<file path="config.mk">
export PLATFORM = ihp-sg13g2
export DESIGN_NAME = sevenseg_count_display
export DESIGN_NICKNAME = d
export VERILOG_FILES = /design/src/rtl/sevenseg_pkg.sv /design/src/rtl/sevenseg_count_display_bin2bcd.sv /design/src/rtl/sevenseg_count_display.sv
export SDC_FILE = /design/constraint.sdc
export NUM_CORES = 1
export LEC_CHECK = 0
export ABC_AREA = 0
export BUFFER_PORTS_ARGS = -buffer_cell sg13g2_buf_2
export CELL_PAD_IN_SITES_DETAIL_PLACEMENT = 0
export CELL_PAD_IN_SITES_GLOBAL_PLACEMENT = 1
export CORE_ASPECT_RATIO = 1.1
export CORE_MARGIN = 35
export CORE_UTILIZATION = 40
export DETAILED_ROUTE_END_ITERATION = 10
export GPL_ROUTABILITY_DRIVEN = 0
export GPL_TIMING_DRIVEN = 0
export PLACE_DENSITY = 0.74
export SLEW_MARGIN = 20
export SYNTH_ARGS = -nofsm -noshare
export SYNTH_HDL_FRONTEND = slang
export SYNTH_HIERARCHICAL = 1
export SYNTH_SLANG_ARGS = --single-unit
</file>
<file path="constraint.sdc">
create_clock -name clk -period 2.4 [get_ports clk]
set_clock_uncertainty 0.2 [all_clocks]
set_input_delay 0.12 -clock clk [delete_from_list [all_inputs] [get_ports clk]]
set_output_delay 0.12 -clock clk [all_outputs]
set_load 0.005 [all_outputs]
</file>
<file path="src/rtl/sevenseg_pkg.sv">
// sevenseg_pkg: shared constants, segment encoding and converter state encoding
package sevenseg_pkg;
  localparam int NUM_DIGITS = 4;
  localparam logic [6:0] SEG_BLANK = 7'b1111111;
  // {g,f,e,d,c,b,a} active-low; codes 10-15 are unreachable and shown blank
  localparam logic [6:0] SEG_LUT [16] = '{
    7'b1000000, 7'b1111001, 7'b0100100, 7'b0110000, 7'b0011001,
    7'b0010010, 7'b0000010, 7'b1111000, 7'b0000000, 7'b0010000,
    SEG_BLANK, SEG_BLANK, SEG_BLANK, SEG_BLANK, SEG_BLANK, SEG_BLANK
  };
  typedef enum logic [1:0] {IDLE, SHIFT, DONE} state_t;
  function automatic logic [6:0] seg_encode(input logic [3:0] d);
    return SEG_LUT[d];
  endfunction
  function automatic int digits_for(input int w);
    return w <= 3 ? 1 : w <= 6 ? 2 : w <= 9 ? 3 : 4;
  endfunction
endpackage

</file>
<file path="src/rtl/sevenseg_count_display_bin2bcd.sv">
// bin2bcd_seq: sequential double-dabble, one bit per clock, atomic BCD result update
module bin2bcd_seq
  import sevenseg_pkg::*;
#(
  parameter int W = 8
) (
  input  logic         clk,
  input  logic         reset,
  input  logic         i_start,
  input  logic [W-1:0] i_value,
  output logic         o_busy,
  output logic [15:0]  o_bcd,
  output logic         o_done
);
  localparam int ND = digits_for(W);
  localparam int CW = $clog2(W + 1);
  localparam logic [CW-1:0] LAST = CW'(W - 1);
  state_t r_state, w_next;
  logic [W-1:0]  r_sr;
  logic [15:0]   r_scr, w_adj;
  logic [CW-1:0] r_cnt;
  // only nibbles that the input width can actually reach get the add-3 step
  always_comb begin
    w_adj = r_scr;
    for (int k = 0; k < ND; k++)
      if (r_scr[4*k +: 4] >= 4'd5) w_adj[4*k +: 4] = r_scr[4*k +: 4] + 4'd3;
  end
  always_comb begin
    w_next = (r_state == IDLE && i_start) ? SHIFT :
             (r_state == SHIFT && r_cnt == LAST) ? DONE :
             (r_state == DONE) ? IDLE : r_state;
    o_done = r_state == DONE;
  end
  always_ff @(posedge clk or posedge reset)
    if (reset) begin
      r_state <= IDLE;
      r_sr    <= '0;
      r_scr   <= '0;
      r_cnt   <= '0;
      o_busy  <= 1'b0;
      o_bcd   <= '0;
    end else begin
      r_state <= w_next;
      if (r_state == IDLE && i_start) begin
        r_sr   <= i_value;
        r_scr  <= '0;
        r_cnt  <= '0;
        o_busy <= 1'b1;
      end
      if (r_state == SHIFT) begin
        r_scr <= {w_adj[14:0], r_sr[W-1]};
        r_sr  <= r_sr << 1;
        r_cnt <= r_cnt + 1'b1;
      end
      if (r_state == DONE) begin
        o_bcd  <= r_scr;
        o_busy <= 1'b0;
      end
    end
endmodule

</file>
<file path="src/rtl/sevenseg_count_display.sv">
// sevenseg_count_display: binary count -> BCD -> multiplexed 4-digit common-anode display.
// Optional LEAD_ZERO_BLANK_EN blanks digits above the most significant nonzero digit.
module sevenseg_count_display
  import sevenseg_pkg::*;
#(
  parameter int COUNT_SIZE = 8,
  parameter int SCAN_DIV   = 1250
) (
  input  logic                  clk,
  input  logic                  reset,
  input  logic [COUNT_SIZE-1:0] count,
  output logic [3:0]            an,
  output logic [6:0]            seg,
  output logic                  dp,
  output logic                  busy
);
  localparam int DW = SCAN_DIV > 1 ? $clog2(SCAN_DIV) : 1;
  logic [COUNT_SIZE-1:0] r_sample, r_last;
  logic [DW-1:0]         r_div;
  logic [1:0]            r_idx;
  logic [15:0]           w_bcd;
  logic [3:0]            w_digit;
  logic                  w_done, w_start, w_tc, w_blank;
  assign w_start = !(busy | w_done) && r_sample != r_last;
  assign w_tc    = r_div == DW'(SCAN_DIV - 1);
  assign w_digit = w_bcd[{r_idx, 2'b00} +: 4];
  assign dp      = 1'b1;
`ifdef LEAD_ZERO_BLANK_EN
  assign w_blank = r_idx != 2'd0 && (w_bcd >> {r_idx, 2'b00}) == 16'd0;
`else
  assign w_blank = 1'b0;
`endif
  bin2bcd_seq #(.W(COUNT_SIZE)) u_conv (
    .clk(clk), .reset(reset), .i_start(w_start), .i_value(r_sample),
    .o_busy(busy), .o_bcd(w_bcd), .o_done(w_done)
  );
  always_ff @(posedge clk or posedge reset)
    if (reset) begin
      r_sample <= '0;
      r_last   <= '0;
      r_div    <= '0;
      r_idx    <= '0;
      an       <= 4'b1111;
      seg      <= SEG_BLANK;
    end else begin
      r_sample <= count;
      if (w_start) r_last <= r_sample;
      r_div <= w_tc ? '0 : r_div + 1'b1;
      if (w_tc) r_idx <= r_idx + 1'b1;
      an  <= ~(4'b0001 << r_idx);
      seg <= w_blank ? SEG_BLANK : seg_encode(w_digit);
    end
endmodule
</file>
After elaboration in Yosys (flattened, before gate mapping). Memories as Yosys holds them, arrays and structs flattened. A register that Yosys moved wholly into a read port is not among the register bits. Cells that the tools add are included.

Logic and storage cells: 54. Memories kept: 1. Register bits: 80. Output and inout bits: 13. Memory bits (read-only): 112. Input port bits: 10.

Memories: (no name shown) (words 16, width 7, read ports 1, clocked after Yosys merged registers in 1, wr ports 0, RTL line sevenseg_pkg.sv:13) `return SEG_LUT[d];`.

Mux-type cells: 15. Equality and inequality tests: 5. Shift-type cells: 2. Magnitude comparators: 3. Reduce and logical (&&, ||, !) cells: 8. Bitwise operators: 3. $add $sub $neg: 6.

Operators by type and width (number): $mux W16 (2); $mux W4 (5); $mux W8 (2); $shiftx A16 B5 Y4 (1); $add A4 B2 Y4 const B (3); $ge A4 B3 Y1 const B (3); $add A11 B1 Y11 const B (1); $eq A11 B11 Y1 const B (1); $mux W11 (1); $ne A8 B8 Y1 (1); $mux W2 (3); $not A4 Y5 (1); $add A4 B1 Y4 const B (1); $eq A4 B3 Y1 const B (1); $not A4 Y4 (1); $reduce_bool A2 Y1 (2); $shl A1 B2 Y4 const A (1); $logic_and A1 B1 Y1 (3); $reduce_bool A3 Y1 (1); $add A2 B1 Y2 const B (1); $eq A2 B1 Y1 const B (1); $eq A2 B2 Y1 const B (1); $logic_not A2 Y1 (1); $mux W1 (2); other kinds (2) (2).

Longest topological paths before layout.
Word-level depth: 7. Depth in mapped cells: 15. Depth with buffers taken out: 9.

By module. The synthesis kept the hierarchy.

By module, submodules not included: bin2bcd_seq (seq. area each 2302.5 um^2, area each 3871.6 um^2, cells each 189, instances 1); sevenseg_count_display (seq. area each 1959.6 um^2, area each 3187.8 um^2, cells each 145, instances 1).

Least setup slack after synthesis. OpenSTA, ideal clock, no wires.

Kind: register -> register. Start point: register u_conv.r_state[0]. End point: register u_conv.r_sr[1]. Required time: 2.078 ns. Buffers on the path: 6. Arrival: 1.393 ns. Setup time: 0.122 ns. Path slack: 0.685 ns. Stages on the path, launching flop included: 15. Period minus slack after synthesis: 1.715 ns. Path through: dfrbpq_1 > buf_8 > inv_2 > nand2_1 > buf_4 > buf_8 > inv_1 > nor2_1 > o21ai_1 > buf_1 > inv_1 > o21ai_1 > buf_4 > buf_8 > mux2_1.

Word-level cells in the longest chain between the ends: 6. Elaborated cells between the ends (all ways): 9. Those cells by class: 2 x eq/ne; 1 x mux; 1 x bitwise; 5 x reduce/logical.

RTL lines: start, declared (RTL line sevenseg_count_display_bin2bcd.sv:18) `state_t r_state, w_next;`; start signal, assigned (RTL line sevenseg_count_display_bin2bcd.sv:43) `r_state <= w_next;`; $eq A2 B2 Y1 (RTL line sevenseg_count_display_bin2bcd.sv:32) `o_done = r_state == DONE;`; named net w_done (RTL line sevenseg_count_display.sv:23) `logic w_done, w_start, w_tc, w_blank;`; $or A1 B1 Y1 (RTL line sevenseg_count_display.sv:24) `assign w_start = !(busy | w_done) && r_sample != r_last;`; $logic_not A1 Y1 (RTL line sevenseg_count_display.sv:24); $logic_and A1 B1 Y1 (RTL line sevenseg_count_display.sv:24); named net w_start (RTL line sevenseg_count_display.sv:23); $logic_and A1 B1 Y1 (RTL line sevenseg_count_display_bin2bcd.sv:44) `if (r_state == IDLE && i_start) begin`; $reduce_bool A2 Y1 (no line); end signal, assigned (RTL line sevenseg_count_display_bin2bcd.sv:45) `r_sr <= i_value;`; end signal, assigned (RTL line sevenseg_count_display_bin2bcd.sv:52) `r_sr <= r_sr << 1;`; end, declared (RTL line sevenseg_count_display_bin2bcd.sv:19) `logic [W-1:0] r_sr;`.

The timed path passes the listed nets, and every way through them passes these cells. A chain may end at the register's enable or synchronous reset.

Final worst setup path.
Start point: register u_conv.r_state[0]. End point: register u_conv.r_sr[6].

The elaborated chain is that of the path after synthesis.

==> flow_metrics.py <==
metrics = {
    "sta": {
        "maxSlewViolCount": 0,
        "timing.final.setup_violations": 0,
        "finalCritPeriodShare": 0.9317,
        "tightest_slew_ns": 0.3447,
        "min_period_ns": 2.236,
        "holdWs_ns": 0.01247,
        "slew_headroom": 0.8625,
        "tns_ns": 0,
        "drv_fanout": 1,
        "setup_ws_ns": 0.1639,
        "hold_viol_final": 0,
        "rsz0062_at_grt": "no",
        "fmax_ghz": 0.4472,
    },
    "detailed_routing": {
        "drc": 0,
        "wl_metal4_um": 141,
        "final_antenna_net_count": 0,
        "drtPass1Iterations": 4,
        "routed-via-count": 2510,
        "routed_via_density": 6.048,
        "wl_metal3_um": 4746,
        "wl_metal2_um": 5785,
        "top_layer": "Metal4",
        "routedWlPerCell_um": 25.72,
        "finalWirelength_um": 10670,
        "drt_iter0_drc": 86,
    },
    "clocking": {
        "htreeDepth": 4,
        "cts_tree": "built",
        "clk_pin_slew_ns": 0.03,
        "numCtsBuffers": 17,
        "clock-sinks": 87,
        "postCtsSetupBuffers": 0,
        "clockBufferDepth": 2,
        "clk_latency_ns": 0.33,
        "cts-root-buf": "buf_4",
    },
    "grt": {
        "grt_pass1_vias": 2707,
        "overflow": 0,
        "grt.total_usage": 0.03610,
        "grt_pass1_wl_um": 17540,
        "antenna_found_initial": 0,
        "grt_max_degree": 17,
    },
    "worst_setup_path": {
        "setup.worst_path.class": "reg2reg",
        "crit_buf_inv": 13,
        "start_kind": "register",
        "cp_max_fo": 8,
        "r2r-end": "u_conv/r_sr[6]",
        "r2r_cells": 18,
        "critPathMaxStageDelay_ns": 0.18,
        "critPathRequiredTime_ns": 2.42,
        "ff2ff_setup_slack_ns": 0.16,
        "r2r_start": "u_conv/r_state[0]",
        "cpLargestDelayFamily": "buffers and inverters",
        "crit_slowest_cell": "dfrbpq_1",
        "cp.arrival_ns": 2.25,
        "critical_path.endpoint_type": "register",
        "setup.worst_path.start": "u_conv/r_state[0]",
        "path_common_cell": "buf_4",
        "path_cells": "buf_8 > inv_2 > nand2_1 > buf_4 > buf_4 > buf_8 > buf_2 > inv_1 > nor2_2 > o21ai_1 > buf_4 > inv_1 > o21ai_1 > buf_4 > buf_4 > buf_8 > buf_4 > mux2_1",
    },
    "layout": {
        "nFillCells": 982,
        "fin_cells": 415,
        "antenna_cells": 0,
        "fin_util": 0.4684,
        "drive_gt1_frac": 0.1518,
        "area_growth_pct": 13.98,
        "finalInstanceArea_um2": 8047,
        "final_cell_mix": "dfrbpq_1, inv_1, mux2_1",
        "final_common_cell": "dfrbpq_1",
        "nNetsFinal": 418,
    },
    "placement": {
        "dp_slack_ns": -0.4408,
        "post-dp-hpwl_um": 7931,
        "place_inst": 381,
        "numPortBuffers": 21,
        "dpl_cell_area_um2": 7439,
    },
    "status": {
        "status": "finished with violations",
        "failed_checks": "max-fanout violations",
    },
    "pwr": {
        "totalPowerFinal_mw": 4.781,
        "p_per_area_nw_per_um2": 594.2,
        "power.leakage_nw": 619.4,
        "ir_worst_vdd_uv": 9844,
    },
    "yosys": {
        "yosysWarningCount": 4,
        "synth_comb_area_leader": "simple AND/OR/NAND/NOR gates",
        "synth_cells": 334,
        "synth.cell_area_um2": 7060,
        "ys_seq_area_frac": 0.6037,
        "synth_compound_area_frac": 0.07601,
        "synth-main-ff-cell": "dfrbpq_1",
        "synth-seq-cells": 87,
        "synthXorXnorAreaFrac": 0.04524,
        "ys_types": 33,
        "yosys.area_share.simple": 0.1128,
        "syn_area_per_cell_um2": 21.14,
        "synth_fp_nets": 344,
        "synthMuxAreaShare": 0.1038,
    },
    "floorplan": {
        "core_area_um2": 17180,
        "initial_utilization": 0.4110,
        "die_w_um": 196.7,
        "die_y_um": 209.3,
        "die_area_um2": 41170,
        "rows": 36,
        "io_pins": 23,
        "tapCellCount": 0,
    },
    "flow_run": {
        "drv_cap": 0,
    },
    "hold_path": {
        "hold_path_class": "in2async",
    },
}
[cell usage after synthesis (all sizes together), types with 6 or more instances]
cell type	count	area, µm²
nor2	19	141.5
a22oi	12	130.2
buf	13	232.2
inv	31	172.4
xnor2	16	232.2
nor3	7	70.76
mux2	32	580.6
o21ai	29	263.1
nand2	25	185.1
nand3	10	90.72
xor2	6	87.09
nor2b	11	99.79
dfrbpq	87	4262
[cells by family (layout without fill, tap and decap cells)]
family,after synthesis,after routing
DFF,87,87
buffers and inverters,44,125
muxes,36,36
xor gates and xnor gates,22,22
and+or+nand+nor,91,91
AOI/OAI and AO/OA,53,53
other,1,1
[per-layer routing]
metal,GRT usage,vias up
Metal5,0,-
Metal3,0.06144,19
Metal4,0,0
Metal2,0.08510,1124
Metal1,-,1367
[worst reg2reg max path: cells and delay by family (launching register included)]
family	cells	stage delay, ns
buffers and inverters	13	1.33
AO/OA/AOI/OAI	2	0.16
multiplexers	1	0.17
AND/OR/NAND/NOR	2	0.11
flip-flops	1	0.18
[power breakdown]
| group | total, mW | switching (mW) | internal [mW] |
|---|---|---|---|
| logic | 1.14 | 0.531 | 0.613 |
| clock network | 0.879 | 0.365 | 0.514 |
| registers | 2.76 | 0.199 | 2.56 |
[area by class of cell]
cell class / count / area (µm²) / share of cell area
flip-flops and latches: 87 / 4262 / 0.5297
repair buffers: 55 / 535.2 / 0.06652
multi-input cells: 202 / 2390 / 0.2970
inverters: 31 / 172.4 / 0.02142
clock buffers: 17 / 391.9 / 0.04870
clock inverters: 9 / 48.99 / 0.006088
plain buffers: 13 / 239.5 / 0.02976
tie cells: 1 / 7.258 / 0.0009019
[flip-flops by register name, indices dropped and copies added, names as in the netlist, 4 cells and up]
| register | cells |
|---|---|
| u_conv/o_bcd | 16 |
| an | 4 |
| u_conv/r_cnt | 4 |
| u_conv/r_scr | 16 |
| r_sample | 8 |
| r_div | 11 |
| u_conv/r_sr | 8 |
| r_last | 8 |
| seg | 7 |
[timing repair]
action                                  4_1_cts  5_1_grt
gates cloned                                  0        0
gates resized for setup                       8        3
hold endpoints to repair                      8        0
hold buffers                                  8        0
endpoints found under the setup margin       26       16
[how the worst max path moves through the flow]
stage                                  end  depth (start not counted)
after floorplan             u_conv/r_sr[1]                         14
after global placement      u_conv/r_sr[1]                         14
after detailed placement    u_conv/r_sr[5]                         18
after CTS                   u_conv/r_sr[1]                         18
after global routing      u_conv/r_scr[10]                         19
final                       u_conv/r_sr[6]                         18
(Power assumes the default switching activity.)
